[src/rtl/muldiv_unit_if.sv]
// muldiv_unit_if: operand/control bus between the execute stage and the iterative multiply/divide unit
interface muldiv_unit_if #(parameter int WIDTH = 32);
  logic             start;
  logic [WIDTH-1:0] src_A;
  logic [WIDTH-1:0] src_B;
  logic [3:0]       ALU_control;
  logic             busy;
  logic             done;
  logic [WIDTH-1:0] result;
  logic [WIDTH-1:0] remainder;
  logic             zero;
  logic             div_by_zero;
  modport master (output start, src_A, src_B, ALU_control,
                  input busy, done, result, remainder, zero, div_by_zero);
  modport slave (input start, src_A, src_B, ALU_control,
                 output busy, done, result, remainder, zero, div_by_zero);
endinterface

[src/rtl/muldiv_unit.sv]
// muldiv_unit: iterative unsigned shift-add multiplier and restoring divider sharing one accumulator
module muldiv_unit #(parameter int WIDTH = 32) (
  input logic          clk,
  input logic          reset,
  muldiv_unit_if.slave bus
);
  localparam int CW = $clog2(WIDTH);
  localparam logic [CW-1:0] LAST = CW'(WIDTH - 1);
  typedef enum logic [1:0] {IDLE, RUN, DONE} state_t;
  state_t             state_q, state_d;
  logic [CW-1:0]      cnt_q, cnt_d;
  logic [2*WIDTH-1:0] acc_q, acc_d, mul_step, div_step;
  logic [WIDTH-1:0]   opnd_q, result_q, remainder_q;
  logic               div_q, dz_q, divz_q, is_div, accept, finish;
  logic [WIDTH:0]     sum, sh, diff;
  assign is_div = bus.ALU_control == 4'b0011;
  assign accept = bus.start && (bus.ALU_control == 4'b0010 || is_div) && state_q != RUN;
  assign sum = {1'b0, acc_q[2*WIDTH-1:WIDTH]} + (acc_q[0] ? {1'b0, opnd_q} : {(WIDTH+1){1'b0}});
  assign mul_step = {sum, acc_q[WIDTH-1:1]};
  assign sh = {acc_q[2*WIDTH-1:WIDTH], acc_q[WIDTH-1]};
  assign diff = sh - {1'b0, opnd_q};
  assign div_step = {diff[WIDTH] ? sh[WIDTH-1:0] : diff[WIDTH-1:0], acc_q[WIDTH-2:0], ~diff[WIDTH]};
  assign finish = state_q == RUN && (dz_q || cnt_q == LAST);
  assign bus.busy = state_q == RUN;
  assign bus.done = state_q == DONE;
  assign bus.result = result_q;
  assign bus.remainder = remainder_q;
  assign bus.zero = result_q == '0;
  assign bus.div_by_zero = divz_q;
  // next state, one iteration step per RUN cycle, and request acceptance from IDLE or DONE
  always_comb begin
    state_d = state_q == DONE ? IDLE : (finish ? DONE : state_q);
    cnt_d = state_q == RUN ? cnt_q + 1'b1 : cnt_q;
    acc_d = state_q == RUN && !dz_q ? (div_q ? div_step : mul_step) : acc_q;
    if (accept) begin
      state_d = RUN;
      cnt_d = '0;
      acc_d = {{WIDTH{1'b0}}, is_div ? bus.src_A : bus.src_B};
    end
  end
  // state and datapath registers; visible results change only when DONE is entered
  always_ff @(posedge clk) begin
    if (reset) begin
      state_q <= IDLE;
      cnt_q <= '0;
      acc_q <= '0;
      opnd_q <= '0;
      div_q <= 1'b0;
      dz_q <= 1'b0;
      result_q <= '0;
      remainder_q <= '0;
      divz_q <= 1'b0;
    end else begin
      state_q <= state_d;
      cnt_q <= cnt_d;
      acc_q <= acc_d;
      if (accept) begin
        opnd_q <= is_div ? bus.src_B : bus.src_A;
        div_q <= is_div;
        dz_q <= is_div && bus.src_B == '0;
      end
      if (finish) begin
        result_q <= dz_q ? '1 : acc_d[WIDTH-1:0];
        remainder_q <= dz_q ? acc_q[WIDTH-1:0] : acc_d[2*WIDTH-1:WIDTH];
        divz_q <= dz_q;
      end
    end
  end
endmodule

[src/flat_wrapper.sv]
// flat-port wrapper written by rule: the top's interface ports become plain ports
module muldiv_unit_flat 
#(parameter int WIDTH = 32)
  (clk, reset, bus_start, bus_src_A, bus_src_B, bus_ALU_control, bus_busy, bus_done, bus_result, bus_remainder, bus_zero, bus_div_by_zero);
  muldiv_unit_if #(.WIDTH(WIDTH)) bus_i ();
  input logic clk;
  input logic reset;
  input wire logic [$bits(bus_i.start)-1:0] bus_start;
  input wire logic [$bits(bus_i.src_A)-1:0] bus_src_A;
  input wire logic [$bits(bus_i.src_B)-1:0] bus_src_B;
  input wire logic [$bits(bus_i.ALU_control)-1:0] bus_ALU_control;
  output wire logic [$bits(bus_i.busy)-1:0] bus_busy;
  output wire logic [$bits(bus_i.done)-1:0] bus_done;
  output wire logic [$bits(bus_i.result)-1:0] bus_result;
  output wire logic [$bits(bus_i.remainder)-1:0] bus_remainder;
  output wire logic [$bits(bus_i.zero)-1:0] bus_zero;
  output wire logic [$bits(bus_i.div_by_zero)-1:0] bus_div_by_zero;
  assign bus_i.start = bus_start;
  assign bus_i.src_A = bus_src_A;
  assign bus_i.src_B = bus_src_B;
  assign bus_i.ALU_control = bus_ALU_control;
  assign bus_busy = bus_i.busy;
  assign bus_done = bus_i.done;
  assign bus_result = bus_i.result;
  assign bus_remainder = bus_i.remainder;
  assign bus_zero = bus_i.zero;
  assign bus_div_by_zero = bus_i.div_by_zero;
  muldiv_unit #(.WIDTH(WIDTH)) u_core (.clk(clk), .reset(reset), .bus(bus_i));
endmodule
[config.mk]
export PLATFORM = ihp-sg13g2
export DESIGN_NAME = muldiv_unit_flat
export DESIGN_NICKNAME = d
export VERILOG_FILES = /design/src/rtl/muldiv_unit_if.sv /design/src/rtl/muldiv_unit.sv /design/src/flat_wrapper.sv
export SDC_FILE = /design/constraint.sdc
export NUM_CORES = 1
export LEC_CHECK = 0
export ABC_CLOCK_PERIOD_IN_PS = 2200
export BUFFER_PORTS_ARGS = -buffer_cell sg13g2_buf_2
export CAP_MARGIN = 20
export CORE_MARGIN = 24
export CORE_UTILIZATION = 30
export CTS_CLUSTER_DIAMETER = 30
export CTS_CLUSTER_SIZE = 4
export DETAILED_ROUTE_END_ITERATION = 16
export SYNTH_ARGS = -nofsm -noshare
export SYNTH_HDL_FRONTEND = slang
export SYNTH_SLANG_ARGS = --single-unit
[constraint.sdc]
create_clock -name clk -period 2.2 [get_ports clk]
set_input_delay 0.44 -clock clk [delete_from_list [all_inputs] [get_ports clk]]
set_output_delay 0.44 -clock clk [all_outputs]
set_load 0.05 [all_outputs]
==> reports/metrics.cfg <==
[clock_network]
insertion_delay_ps=310
cts_tree=built
hold_buffers=0
cts.path.max_buffers=3
path_clk_slew_ps=20
cts_sinks=170
cts_made_buffers=49
h-tree-depth=5
clock-root-buffer=buf_16

[critical_path]
start_kind=flop
worstPathCellList=buf_2 -> buf_2 -> a22oi_1 -> buf_2 -> o21ai_1 -> a221oi_1 -> or4_1 -> a21oi_2 -> buf_2 -> a21oi_2 -> o21ai_1 -> buf_2 -> o21ai_1 -> a22oi_1 -> nor4_2 -> xnor2_1 -> nand2_2 -> a21o_1 -> a21oi_2
end_kind=flop
crit_arrival_ps=2870
r2r_start=u_core.opnd_q[1]
crit_fanout=4
worstSetupPathType=flop to flop
crit_path_max_incr_delay_ps=300
cp_common_cell=buf_2
slowest_stage=a221oi_1
cp-startpoint=u_core.opnd_q[1]
cp.required_ps=2380

[synthesis]
synth_comb_area_leader=simple AND/OR/NAND/NOR gates
synth_xor_area_share_pct=6.222
synthCells=2045
synth_area_um2=26130
yosysWarnings=1
synthMuxAreaShare_pct=4.722
ys.flop_type=dfrbpq_1
postSynthAreaPerCell_um2=12.78
synth-compound-area-share_pct=19.01
ys_seq_elements=170
synthSimpleGateAreaFrac_pct=29.39
ys_types=36
ys_seq_area_share_pct=31.88

[cells_and_area]
stdcell_area_um2=34220
syn_to_final_growth_pct=30.96
fin_nets=2833
n_fill_cell=5452
post_route_cells_drive_above_1_share_pct=14.01
antenna_cells=0

[worst_hold_path]
hold_class=flop to flop
min-delay-start=u_core.bus.div_by_zero

[route]
routedWlPerCell_um=28.03
drc_errors=0
ant_nets=0
via_per_inst=6.095
dr.first_iter.drc_count=1132
wirelength_um=77650
vias=16884
firstDrtPassIters=5

[pwr]
leakage_nw=3412
switching_power_w=0.001963
vdd_drop_max_mv=16.61
power_frac_clock_pct=44.3
p_per_area_nw_per_um2=295.6
comb_power_share_pct=13.3
seqPwrFrac_pct=42.4
p_int_w=0.008149
p_sw_share_pct=19.41

[floorplanning]
tapCellCount=0
fp.dieH_um=343.1
rows=77
io_pins=139
dieArea_um2=117700
fp.dieW_um=343.1
coreArea_um2=85780
start_util_pct=30.46

[timing]
clock_skew_ps=20.58
setup_violations=66
tns_ps=-25200
whs_ps=320.6
finalMaxSlewViolations=0
rsz0062_at_grt=yes
fin_crit_ps=2689
worst_slew_margin_rel_pct=82.94
drv_fanout=1
worst_slew_pin_slew_ps=427.8
max_clock_freq_ghz=0.3719
worst_slack_ps=-488.6
finalHoldViolations=0
layout_worst_path_cycle_share_pct=122.2

[global_routing]
antenna_found_initial=0
grt_max_degree=17
grt_pass1_wl_um=116100
grt_usage_pct=8.450
overflow=0
grt_pass1_vias=16635

[run]
drv_cap=0

[status]
failed_checks=fanout limit, setup timing
status=finished, violations left

[place]
portBuffers=138
dpl.hpwl_um=62940
place_congestion=0.5639
placed_area_um2=30570

## logic make-up (layout without fill, tap and decap cells)
| family | after synthesis | after routing |
|---|---|---|
| buffers and inverters | 288 | 844 |
| and+or+nand+nor | 912 | 912 |
| AOI/OAI and AO/OA | 494 | 494 |
| other | 1 | 170 |
| DFF | 170 | 170 |
| xor gates and xnor gates | 112 | 112 |
| muxes | 68 | 68 |
## stage by stage
stage	total power [W]	setup slack, ps	utilization, %	std cells
after floorplan	0.005003	-96.28	-	2214
after global placement	0.005301	-481.3	35.63	2629
after detailed placement	0.005315	-507.6	35.64	2630
after CTS	0.009995	-407.8	39.40	2749
after global routing	0.01036	-650.8	39.89	2770
final	0.01012	-488.6	39.89	2770
## power by group through the flow
stage / clock network [W] / registers, W / logic (W)
after CTS: 0.00449 / 0.00429 / 0.00122
after global placement: 0 / 0.00431 / 0.000987
after global routing: 0.00463 / 0.00429 / 0.00145
after floorplan: 0 / 0.00430 / 0.000701
final: 0.00448 / 0.00429 / 0.00135
after detailed placement: 0 / 0.00431 / 0.00100
## worst max-delay path: cells and delay by family (launching register included)
kind	cells	cell delay, ps
compound gates	10	1300
xor+xnor	1	140
buf+inv	5	490
flops	1	180
simple gates	3	470
## what timing repair did
| action | in CTS | in global routing |
|---|---|---|
| setup endpoints to repair | 66 | 71 |
| resized for setup | 86 | 51 |
| gates cloned | 0 | 0 |
| pin swaps | 93 | 83 |
| setup buffers | 70 | 33 |
## state kept, by name, indices dropped and copies added, names as in the netlist
register,count
u_core.cnt_q,5
u_core.bus.result,32
u_core.state_q,2
u_core.div_q,1
u_core.acc_q,64
u_core.dz_q,1
u_core.bus.div_by_zero,1
u_core.opnd_q,32
u_core.bus.remainder,32
## cell type report
class	count	area, um^2	share of cell area, %
tie cells	170	1234	3.606
multi-input cells	1586	15840	46.30
clock buffers	49	2223	6.496
flip-flops and latches	170	8344	24.39
clock inverters	10	54.43	0.1591
repair buffers	724	6183	18.07
inverters	61	335.7	0.9810
## cells in the mapped netlist (51+ instances only)
master | number | area [um^2]
nor2_1 | 313 | 2272
o21ai_1 | 197 | 1787
nand2_1 | 184 | 1335
buf_1 | 179 | 1299
dfrbpq_1 | 170 | 8328
a21oi_1 | 159 | 1442
and2_1 | 111 | 1007
xnor2_1 | 92 | 1335
mux2_1 | 68 | 1234
a22oi_1 | 64 | 694.3
nor3_1 | 63 | 571.5
inv_1 | 59 | 321.1
a221oi_1 | 51 | 740.3
## cell usage in the layout, fill, tap and decap left out, drive strengths merged
cell | netlist | final
buf | 227 | 773
or3 | 5 | 5
nand2 | 184 | 184
and2 | 111 | 111
nor2b | 33 | 33
a21o | 18 | 18
tiehi | 1 | 170
a21oi | 164 | 164
nand4 | 27 | 27
nor4 | 35 | 35
xnor2 | 92 | 92
xor2 | 20 | 20
nor2 | 313 | 313
a22oi | 64 | 64
nand3b | 5 | 5
mux2 | 68 | 68
inv | 61 | 71
and4 | 2 | 2
nand2b | 42 | 42
or2 | 27 | 27
nand3 | 40 | 40
or4 | 5 | 5
and3 | 18 | 18
a221oi | 51 | 51
o21ai | 197 | 197
nor3 | 65 | 65
dfrbpq | 170 | 170
## final timing paths
path,slack (ps),cells after the start,to
max,-490,19,u_core.bus.remainder[23]
min,320,2,u_core.bus.div_by_zero
max reg2reg,-490,19,u_core.bus.remainder[23]
min reg2reg,320,2,u_core.bus.div_by_zero
## metal layers
| layer | track usage, % | vias up | routed length [um] |
|---|---|---|---|
| Metal4 | 0.5485 | 15 | 5168 |
| Metal2 | 20.33 | 7770 | 37790 |
| Metal1 | - | 8367 | - |
| Metal5 | 0.03200 | - | 157 |
| Metal3 | 13.59 | 732 | 34540 |
Note: power is estimated with default switching activity, not from simulation.
